[config.mk]
export PLATFORM = asap7
export DESIGN_NAME = cak_tag_port_arb
export DESIGN_NICKNAME = d
export VERILOG_FILES = /design/src/rtl/cak_tag_port_arb_pkg.sv /design/src/rtl/cak_sweep_ctr.sv /design/src/rtl/cak_tag_port_arb.sv
export SDC_FILE = /design/constraint.sdc
export NUM_CORES = 1
export LEC_CHECK = 0
export BUFFER_PORTS_ARGS = -buffer_cell BUFx2_ASAP7_75t_R
export CAP_MARGIN = 20
export CORE_MARGIN = 1
export CORE_UTILIZATION = 35
export CORNER = TC
export DETAILED_ROUTE_END_ITERATION = 8
export PLACE_DENSITY = 0.67
export SLEW_MARGIN = 20
export SYNTH_ARGS = -nofsm -noshare
export SYNTH_HDL_FRONTEND = slang
export SYNTH_SLANG_ARGS = --single-unit
[constraint.sdc]
# times in ps, capacitances in fF
create_clock -name b_clk_l -period 265 [get_ports b_clk_l]
set_input_delay 13.25 -clock b_clk_l [delete_from_list [all_inputs] [get_ports b_clk_l]]
set_output_delay 13.25 -clock b_clk_l [all_outputs]
set_load 2 [all_outputs]
[src/rtl/cak_tag_port_arb_pkg.sv]
// Shared encodings and defaults for the cache tag/valid write-port arbiter.
package cak_tag_port_arb_pkg;

  localparam int unsigned IDX_W_DEF      = 8;
  localparam int unsigned STARVE_MAX_DEF = 4;
  localparam int unsigned ST_W           = 3;

  typedef enum logic [1:0] {
    ST_IDLE   = 2'd0,
    ST_SWEEP  = 2'd1,
    ST_SNP_WR = 2'd2
  } arb_state_e;

  typedef enum logic [1:0] {
    SEL_CPU   = 2'b00,
    SEL_SWEEP = 2'b01,
    SEL_SNOOP = 2'b10
  } tag_sel_e;

endpackage

[src/rtl/cak_sweep_ctr.sv]
// Flush sweep index counter: restartable, wraps at the last set, and
// registers a one-clock done pulse when the final index is written.
module cak_sweep_ctr #(
  parameter int unsigned IDX_W = 8
) (
  input  logic             b_clk_l,
  input  logic             proc_init_h,
  input  logic             restart_h,
  input  logic             adv_h,
  output logic [IDX_W-1:0] idx_h,
  output logic             last_h,
  output logic             done_h
);

  logic [IDX_W-1:0] idx_q;
  logic             done_q;

  assign idx_h  = idx_q;
  assign last_h = &idx_q;
  assign done_h = done_q;

  // Restart wins over advance so an aborted pass never signals done.
  always_ff @(posedge b_clk_l) begin
    if (proc_init_h) begin
      idx_q  <= '0;
      done_q <= 1'b0;
    end else begin
      done_q <= adv_h & last_h & ~restart_h;
      if (restart_h) begin
        idx_q <= '0;
      end else if (adv_h) begin
        idx_q <= idx_q + IDX_W'(1);
      end
    end
  end

endmodule

[src/rtl/cak_tag_port_arb.sv]
// Tag/valid RAM write-port arbiter: snoop invalidates, CPU lookups and a
// microcode-started full-cache invalidate sweep share one index/strobe port.
module cak_tag_port_arb
  import cak_tag_port_arb_pkg::*;
#(
  parameter int unsigned IDX_W      = IDX_W_DEF,
  parameter int unsigned STARVE_MAX = STARVE_MAX_DEF
) (
  input  logic             b_clk_l,
  input  logic             proc_init_h,
  input  logic             d_clk_en_h,
  input  logic             flush_req_h,
  input  logic             snoop_req_h,
  input  logic [IDX_W-1:0] snoop_idx_h,
  input  logic [1:0]       hit_h,
  input  logic             cpu_req_h,
  input  logic [IDX_W-1:0] cpu_idx_h,
  output logic [IDX_W-1:0] tag_idx_h,
  output logic [1:0]       tag_sel_h,
  output logic [1:0]       grp_wr_h,
  output logic             cpu_gnt_h,
  output logic             snoop_ack_h,
  output logic             flush_busy_h,
  output logic             flush_done_h
);

  localparam logic [ST_W-1:0] ST_MAX = ST_W'(STARVE_MAX);

  arb_state_e       state_q;
  logic [ST_W-1:0]  st_q;
  logic [1:0]       hit_q;
  logic             ret_sweep_q;

  logic [IDX_W-1:0] idx_q;
  logic             last_h;
  logic             done_h;

  logic             slot_en;
  logic             snoop_rd;
  logic             snoop_wr;
  logic             sweep_slot;
  logic             cpu_slot;

  assign slot_en = d_clk_en_h & ~proc_init_h;

  // Flush restarts the index from any state; sweep slots advance it.
  cak_sweep_ctr #(
    .IDX_W (IDX_W)
  ) u_sweep_ctr (
    .b_clk_l     (b_clk_l),
    .proc_init_h (proc_init_h),
    .restart_h   (slot_en & flush_req_h),
    .adv_h       (sweep_slot),
    .idx_h       (idx_q),
    .last_h      (last_h),
    .done_h      (done_h)
  );

  // Slot decode: snoop first, then a forced sweep slot when the CPU has
  // starved the sweep, then CPU, then an ordinary sweep slot.
  always_comb begin
    snoop_rd   = 1'b0;
    sweep_slot = 1'b0;
    cpu_slot   = 1'b0;
    snoop_wr   = slot_en & (state_q == ST_SNP_WR);
    if (slot_en && (state_q != ST_SNP_WR)) begin
      if (snoop_req_h) begin
        snoop_rd = 1'b1;
      end else if ((state_q == ST_SWEEP) && (st_q == ST_MAX)) begin
        sweep_slot = 1'b1;
      end else if (cpu_req_h) begin
        cpu_slot = 1'b1;
      end else if (state_q == ST_SWEEP) begin
        sweep_slot = 1'b1;
      end
    end
  end

  // Port drive: CPU index is the idle default; reset forces everything low.
  always_comb begin
    tag_sel_h   = SEL_CPU;
    tag_idx_h   = proc_init_h ? '0 : cpu_idx_h;
    grp_wr_h    = 2'b00;
    cpu_gnt_h   = cpu_slot;
    snoop_ack_h = snoop_wr;
    if (sweep_slot) begin
      tag_sel_h = SEL_SWEEP;
      tag_idx_h = idx_q;
      grp_wr_h  = 2'b11;
    end else if (snoop_rd || snoop_wr) begin
      tag_sel_h = SEL_SNOOP;
      tag_idx_h = snoop_idx_h;
      grp_wr_h  = snoop_wr ? hit_q : 2'b00;
    end
  end

  assign flush_busy_h = ~proc_init_h &
                        ((state_q == ST_SWEEP) || ((state_q == ST_SNP_WR) && ret_sweep_q));
  assign flush_done_h = ~proc_init_h & done_h;

  // Arbiter state: snoop read/write pair, sweep ownership and starve count.
  always_ff @(posedge b_clk_l) begin
    if (proc_init_h) begin
      state_q     <= ST_IDLE;
      st_q        <= '0;
      hit_q       <= 2'b00;
      ret_sweep_q <= 1'b0;
    end else if (d_clk_en_h) begin
      case (state_q)
        ST_IDLE, ST_SWEEP: begin
          if (snoop_rd) begin
            hit_q       <= hit_h;
            ret_sweep_q <= (state_q == ST_SWEEP) | flush_req_h;
            state_q     <= ST_SNP_WR;
          end else begin
            if (sweep_slot) begin
              st_q <= '0;
              if (last_h) begin
                state_q <= ST_IDLE;
              end
            end else if (cpu_slot && (state_q == ST_SWEEP) && (st_q != ST_MAX)) begin
              st_q <= st_q + ST_W'(1);
            end
            // A flush keeps (or puts) us in SWEEP, cancelling a wrap to IDLE.
            if (flush_req_h) begin
              state_q <= ST_SWEEP;
              if (state_q == ST_IDLE) begin
                st_q <= '0;
              end
            end
          end
        end
        ST_SNP_WR: begin
          state_q <= ret_sweep_q ? ST_SWEEP : ST_IDLE;
          if (flush_req_h) begin
            ret_sweep_q <= 1'b1;
            state_q     <= ST_SWEEP;
          end
        end
        default: begin
          state_q <= ST_IDLE;
        end
      endcase
    end
  end

endmodule

==> results of run 1 <==
## synth_stat cells, drive strengths merged, types with 6 or more instances
cell and n:
NOR2 7, AND3 8, OAI21 9, AND2 8
INV 15, AO21 17, NAND2 7, AND4 10
DFFHQN 17, BUF 10, OR2 6, OA211 8
## routing by layer
layer / wire length, µm / global-route usage
M6: 0 / 0
M2: 174 / 0.157
M4: 38 / 0.0167
M7: 0 / 0
M3: 175 / 0.120
M5: 18 / 0.0273
## cell families (layout without fill, tap and decap cells)
| group | count (synthesis) | after routing | share of synthesized area |
|---|---|---|---|
| buf+inv | 25 | 88 | 0.0938 |
| xor+xnor | 5 | 5 | 0.0465 |
| flops | 17 | 17 | 0.287 |
| compound gates | 43 | 43 | 0.268 |
| simple gates | 57 | 57 | 0.305 |
## how the worst max path moves through the flow
stage | startpoint | end | slack (ps) | cells after the start
after floorplan | u_sweep_ctr.idx_h[0] | state_q[0] | -8 | 5
after global placement | state_q[1] | state_q[0] | 11 | 5
after detailed placement | state_q[1] | state_q[0] | 7 | 5
after CTS | state_q[1] | tag_idx_h[6] | -42 | 7
after global routing | state_q[1] | tag_idx_h[5] | -49 | 7
final | state_q[1] | tag_idx_h[5] | -38 | 7
## through the flow
step	hold WS, ps	area, µm²	TNS, ps	utilization
global route	1.48	24.9	-599	0.529
global placement	49.8	22.3	0	0.474
CTS	0.127	24.3	-518	0.517
finish	1.62	24.9	-408	0.529
floorplan	29.3	17.3	-14.1	-
detailed placement	49.5	22.3	0	0.474
## layout make-up
class / count / area (µm²)
well taps: 50 / 1.46
fillers: 263 / 22.1
repair buffers: 69 / 6.39
multi-input cells: 105 / 10.8
clock buffers: 4 / 0.423
flip-flops and latches: 17 / 4.96
inverters: 15 / 0.816
## report_power, final
part	switching (W)	internal (W)
registers	0.000000945	0.0000774
logic	0.0000233	0.0000295
clock network	0.0000262	0.0000275
total	0.0000505	0.000134
## registers in the layout (all words and copies together) (netlist names)
signal and count:
state_q 2, ret_sweep_q 1, st_q 3, u_sweep_ctr.done_h 1, hit_q 2, u_sweep_ctr.idx_h 8
## repair_timing
item | in CTS | in global routing
setup buffers | 7 | 4
hold buffers | 2 | 0
resized for setup | 26 | 12
cloned | 2 | 0
pin swaps | 15 | 12
endpoints found under the setup margin | 12 | 24
hold endpoints to repair | 2 | 0
## worst reg2reg max path, delay by kind of cell (launching register included)
kind,cells,stage delay [ps]
compound gates,2,37
simple gates,2,106
flops,1,60
buf+inv,4,83
==> flow_summary.toml, run 1 <==
[die]
io_pins = 40
die_area_um2 = 81.4
rows = 25
core-area_um2 = 47.0
start_util = 0.367
die_x_um = 9.02
die_h_um = 9.02

[setup_path]
slowest_delay_ps = 59
slowest_stage = "DFFHQNx1"
r2r_end = "state_q[0]"
reg2reg_slack_ps = -25
rr_worst_depth = 8
crit_top_cell = "BUFx6f"
arrival_ps = 289
cpLargestDelayFamily = "buffers and inverters"
crit_buf_inv = 3
cp_cell_sequence = "BUFx3 > OR4x1 > BUFx6f > AND4x1 > AO21x1 > OA21x2 > BUFx6f"
r2r-start = "state_q[1]"
worst-setup-path-type = "flop to output port"
cp.required_ps = 252
worstPathMaxFanout = 5
end_kind = "output port"
start_kind = "flop"

[route]
dr.pass1.iters = 2
ant_nets = 0
drt-initial-drc-count = 18
drt-vias-per-instance = 5.83
vias = 1517
drc = 0
wirelength_um = 406
routedWlPerCell_um = 1.56

[pwr]
peakVddDrop_uv = 1960
cellPowerDensity_nw_per_um2 = 7430
power_leakage_nw = 27.4
power_w = 0.000185

[finish]
final_cells = 260
drive_above_1_share = 0.533
antenna_cells = 0
layout_commonest_cell = "BUFx2"
num-nets-final = 235
area_growth_pct = 44.1
final_cell_mix = "BUFx2 (31), BUFx3 (30), AO21x1 (17), DFFHQNx1 (17)"

[yosys]
synthFlopType = "DFFHQNx1"
syn_area_um2 = 17.3
synth_cells = 147
synth.top_cell.area_share = 0.287
netlist.top_cell.by_area = "DFFHQNx1"
syn_area_per_cell_um2 = 0.117
yosys_register_bits = 17
async_reset_ff_frac = 0
synth_nets = 171
ys_seq_area_frac = 0.287
ys_types = 28
synth_area_leaders = "DFFHQNx1 (29%), AO21x1 (8.6%), OAI21x1 (6.1%)"
yosys_warnings = 1

[worst_hold_path]
whs_endpoint = "state_q[0]"
hold_depth = 3
min_path_type = "input port to flop"
hp-start = "proc_init_h"

[cts]
cts_made_buffers = 3
h-tree-depth = 1
clk_latency_ps = 46
clock_sinks = 17
cts-root-buf = "BUFx2"
tritoncts = "done"
cts_buffer_depth = 2
clk_pin_slew_worst_paths_ps = 33

[timing]
slew_violations = 0
worstMarginPinSlew_ps = 108
relSlewSlack = 0.662
fin_ws_ps = -37.5
max_freq_mhz = 3310
clock_skew_ps = 3.52
final_hold_viol_count = 0
setup_violations = 17
layout_min_cycle_time_ps = 303
rsz0062_at_grt = "true"
fin_crit_sh = 1.14

[grt]
grt_overflow_total = 0
track_usage = 0.0657
grt_pass1_vias = 1485
grt_max_degree = 17
grt_first_pass_wirelength_um = 674

[status]
status = "complete, but fails checks"
violations = "negative setup slack"

[flow_run]
max-cap-violations = 0

[placement]
pre_cts_ws_ps = 7.41
gp_congestion = 0.503
io_buffer_count = 39
dpl.cell_count = 243
place_hpwl_um = 300
No activity file was read; power rests on OpenSTA's default activity.
==> inputs of run 2 (changes only) <==
- PLACE_DENSITY: 0.67 -> 0.66
- SYNTH_HIERARCHICAL: not set -> 1
- SYNTH_MINIMUM_KEEP_SIZE: not set -> 0
==> flow_summary.toml, run 2 <==
[status]
status = "complete, but fails checks"
violations = "negative setup slack"

[setup_path]
start_kind = "flop"
worst-setup-path-type = "flop to output port"
arrival_ps = 278
worstPathMaxFanout = 5
cp.required_ps = 252
end_kind = "output port"

[grt]
grt_first_pass_wirelength_um = 807
grt_max_degree = 18
grt_pass1_vias = 1726
grt_overflow_total = 0
track_usage = 0.0709

[die]
die_area_um2 = 91.9
io_pins = 40
core-area_um2 = 54.7
die_h_um = 9.58
die_x_um = 9.58
start_util = 0.368
rows = 27

[finish]
area_growth_pct = 37.9
layout_commonest_cell = "BUFx2"
final_cell_mix = "BUFx2 (35), BUFx3 (23), AND3x1 (17), DFFHQNx1 (17)"
num-nets-final = 253
final_area_um2 = 27.8
largest_register_ffs = 8
antenna_cells = 0
drive_above_1_share = 0.544

[cts]
clk_pin_slew_worst_paths_ps = 35
h-tree-depth = 1
cts-root-buf = "BUFx2"
clk_latency_ps = 47
tritoncts = "done"
cts_buffer_depth = 2
cts_made_buffers = 3
clock_sinks = 17

[timing]
max_freq_mhz = 3430
clock_skew_ps = 3.68
slew_violations = 0
fin_ws_ps = -26.3
final_hold_viol_count = 0
fin_crit_sh = 1.10
relSlewSlack = 0.770
worstMarginPinSlew_ps = 73.6
rsz0062_at_grt = "true"
setup_violations = 10
layout_min_cycle_time_ps = 291
setup-tns-final_ps = -204

[yosys]
synth_xor_area_frac = 0.00797
synth_cells = 166
synth_nets = 190
synth-adder-area-share = 0
async_reset_ff_frac = 0
synth_area_leaders = "DFFHQNx1 (25%), OA31x2 (8.7%), OA211x2 (7.5%)"
synth_comb_area_leader = "compound AO/OA/AOI/OAI gates"
synthFlopType = "DFFHQNx1"
synth.top_cell.area_share = 0.246
ys_seq_area_frac = 0.246
yosys.area_share.simple = 0.316
syn_area_um2 = 20.1
netlist.top_cell.by_area = "DFFHQNx1"
ys_types = 29
syn_area_per_cell_um2 = 0.121
synth_compound_area_frac = 0.327
synthTopCellsByCount = "AND3x1 (17), DFFHQNx1 (17), INVx1 (15), OR3x1 (14), OA211x2 (13)"
yosys_register_bits = 17
yosys_warnings = 33

[pwr]
peakVddDrop_uv = 2540
combinationalPowerShare = 0.269
swShare = 0.262
clkPwrFrac = 0.363
cellPowerDensity_nw_per_um2 = 7670
power_leakage_nw = 27.5
switchingPower_w = 0.0000557
p_int_w = 0.000157
seqPwrFrac = 0.368

[route]
wirelength_um = 512
routed-wl-m4_um = 36
vias = 1872
wl_m2_um = 190
ant_nets = 0
drc = 0
drt-initial-drc-count = 38
dr.pass1.iters = 3
routedWlPerCell_um = 1.82
wl_m3_um = 259
drt-vias-per-instance = 6.64

[flow_run]
max-cap-violations = 0

[placement]
gp_congestion = 0.531
io_buffer_count = 39
place_hpwl_um = 363
postPlaceCellArea_um2 = 25.7
pre_cts_ws_ps = -4.84

[worst_hold_path]
min_path_type = "input port to flop"
==> run 2: cell types whose count changed in the layout (fill, tap and decap cells not counted), sizes merged, moves of 4 or more <==
cell   previous run  this run
AO21             17         6
OR3               5        14
OR2               6         1
OA31              1         8
INV              15        22
OA21              4         9
AND3              8        17
OA211             8        13
AND4             10         1
BUF              73        69
==> run 2: area by class of cell <==
cell class	count	area [µm²]
Multi-Input combinational cell	120	13.5
Fill cell	296	26.9
Tap cell	54	1.57
Sequential cell	17	4.96
Timing Repair Buffer	65	5.89
Inverter	22	1.18
Clock buffer	4	0.656
==> run 2: worst paths after layout <==
path | start | endpoint | slack [ps] | cells after the start
worst max-delay path | state_q[0] | tag_idx_h[5] | -26 | 5
worst min-delay path | proc_init_h | state_q[1] | 4 | 3
worst max register to register | state_q[1] | u_sweep_ctr/done_h | -7 | 8
worst min register to register | u_sweep_ctr/idx_h[4] | u_sweep_ctr/idx_h[4] | 72 | 2
==> run 2: critical path, stage by stage (launching register included) <==
cell      delay, ps
DFFHQNx1         62
BUFx3            28
OR5x2            60
OR3x1            33
OA31x2           29
BUFx6f           18
==> run 2: layer usage <==
metal	global-route usage	share of wire
M7	0	0
M6	0	0
M4	0.0228	0.070
M3	0.149	0.51
M5	0.0243	0.051
M2	0.147	0.37
==> run 2: through the flow <==
step | utilization | cells | hold slack [ps] | total power, W
after global routing | 0.508 | 282 | 3.59 | 0.000218
after floorplan | - | 166 | 23.2 | 0.000114
after detailed placement | 0.469 | 270 | 49.4 | 0.000132
after global placement | 0.469 | 270 | 49.0 | 0.000131
final | 0.508 | 282 | 4.04 | 0.000213
after CTS | 0.500 | 281 | 3.20 | 0.000211
==> run 2: power groups by stage <==
stage                     Clock (W)  Combinational [W]  Sequential, W
final                     0.0000773          0.0000573      0.0000784
after global routing      0.0000801          0.0000594      0.0000784
after CTS                 0.0000775          0.0000551      0.0000784
after detailed placement          0          0.0000497      0.0000818
after global placement            0          0.0000497      0.0000818
after floorplan                   0          0.0000321      0.0000821
==> run 2: logic make-up after synthesis <==
kind of cell    count (synthesis)
flops                          17
simple gates                   67
xor+xnor                        1
buf+inv                        31
compound gates                 50
==> run 2: repair_timing <==
| item | in CTS | in global routing |
|---|---|---|
| setup endpoints to repair | 11 | 14 |
| pin swaps | 13 | 10 |
| hold endpoints to repair | 2 | 0 |
| gates cloned | 2 | 0 |
| hold buffers | 2 | 0 |
| setup buffers | 3 | 1 |
| gates resized for setup | 15 | 6 |
==> inputs of run 3 (changes only) <==
- CAP_MARGIN: 20 -> not set
- SETUP_SLACK_MARGIN: not set -> 30.0
==> flow_summary.toml, run 3 (synthesis results as in run 2) <==
[finish]
final_cells = 288
antenna_cells = 0
largest_register_ffs = 8
drive_above_1_share = 0.564
final_cell_mix = "BUFx2 (31), BUFx3 (30), AND3x1 (17), DFFHQNx1 (17)"
area_growth_pct = 41.5
num-nets-final = 259
final_area_um2 = 28.5
layout_commonest_cell = "BUFx2"
final_util = 0.521

[cts]
clock_sinks = 17
h-tree-depth = 1
cts-root-buf = "BUFx2"
clk_latency_ps = 46
cts_buffer_depth = 2
cts_made_buffers = 3
tritoncts = "done"
clk_pin_slew_worst_paths_ps = 33

[timing]
max_freq_mhz = 3440
clock_skew_ps = 4.52
fin_ws_ps = -26.0
rsz0062_at_grt = "true"
final_hold_viol_count = 0
slew_violations = 0
layout_min_cycle_time_ps = 291
fin_crit_sh = 1.10
relSlewSlack = 0.801
setup_violations = 14
holdWs_ps = 6.06
worstMarginPinSlew_ps = 63.6

[setup_path]
arrival_ps = 278
worst-setup-path-type = "flop to output port"
worstPathMaxFanout = 5
rr_worst_depth = 8
cpLargestDelayFamily = "simple AND/OR/NAND/NOR gates"
startpoint = "state_q[0]"
reg2reg_slack_ps = -16
end_kind = "output port"
path_depth = 5
slowest_stage = "DFFHQNx1"
r2r-start = "state_q[1]"
crit_buf_inv = 2
cp_cell_sequence = "BUFx3 > OR5x2 > OR3x1 > OA31x2 > BUFx6f"
slowest_delay_ps = 62
start_kind = "flop"
cp.required_ps = 252

[route]
dr.pass1.iters = 4
drt-vias-per-instance = 6.55
vias = 1886
ant_nets = 0
drc = 0
routed-wl-m4_um = 44
drt-initial-drc-count = 35
routedWlPerCell_um = 1.77
wl_m3_um = 257
wl_m2_um = 181
wirelength_um = 509

[worst_hold_path]
hp-start = "proc_init_h"
min_path_type = "input port to flop"
hold_depth = 3

[placement]
postPlaceCellArea_um2 = 25.5
gp_congestion = 0.527
dpl.cell_count = 269
place_hpwl_um = 362
io_buffer_count = 39

[die]
core-area_um2 = 54.7
start_util = 0.368
die_area_um2 = 91.9
die_x_um = 9.58
io_pins = 40
die_h_um = 9.58
rows = 27

[flow_run]
max-cap-violations = 0

[pwr]
power_leakage_nw = 30.1
peakVddDrop_uv = 1570
power_w = 0.000176
cellPowerDensity_nw_per_um2 = 6160

[grt]
grt_first_pass_wirelength_um = 807
grt_pass1_vias = 1801
track_usage = 0.0698
grt_overflow_total = 0
grt_max_degree = 18

[status]
status = "complete, but fails checks"
violations = "negative setup slack"
-- run 3: path summary, 6_finish.rpt --
kind                          endpoint
setup / recovery          tag_idx_h[0]
hold / removal              state_q[1]
setup reg to reg    u_sweep_ctr/done_h
hold reg to reg   u_sweep_ctr/idx_h[4]
-- run 3: layer usage --
metal | part of all wire | global-route usage
M4 | 0.086 | 0.0214
M6 | 0 | 0
M7 | 0 | 0
M5 | 0.051 | 0.0253
M2 | 0.36 | 0.144
M3 | 0.50 | 0.147
-- run 3: repair_timing --
action	in CTS	in global routing
hold endpoints to repair	2	0
gates cloned	3	0
pin swaps	12	20
resized for setup	22	20
hold buffers	2	0
setup buffers	4	6
setup endpoints to repair	25	27
-- run 3: through the flow --
| step | TNS [ps] | worst slack [ps] |
|---|---|---|
| 2_1_floorplan | -157 | -45.6 |
| 3_3_place_gp | 0 | 2.71 |
| 3_5_place_dp | 0 | 1.74 |
| 4_1_cts | -243 | -27.5 |
| 5_1_grt | -317 | -33.1 |
| 6_report | -229 | -26.0 |
-- run 3: area by class of cell --
cell class	instances	area (µm²)
Tap cell	54	1.57
Timing Repair Buffer	71	6.87
Sequential cell	17	4.96
Fill cell	280	26.2
Clock buffer	4	0.292
Multi-Input combinational cell	120	13.6
Inverter	22	1.21
-- run 3: worst reg2reg max path, delay by kind of cell (launching register included) --
family,cells,stage delay [ps]
flip-flops,1,63
AND/OR/NAND/NOR,4,151
buffers and inverters,4,55
-- run 3: report_power, final --
| part | internal [W] | leakage (nW) | switching [W] |
|---|---|---|---|
| clock network | 0.0000154 | 0.273 | 0.0000249 |
| registers | 0.0000773 | 3.74 | 0.00000114 |
| logic | 0.0000307 | 26.1 | 0.0000262 |
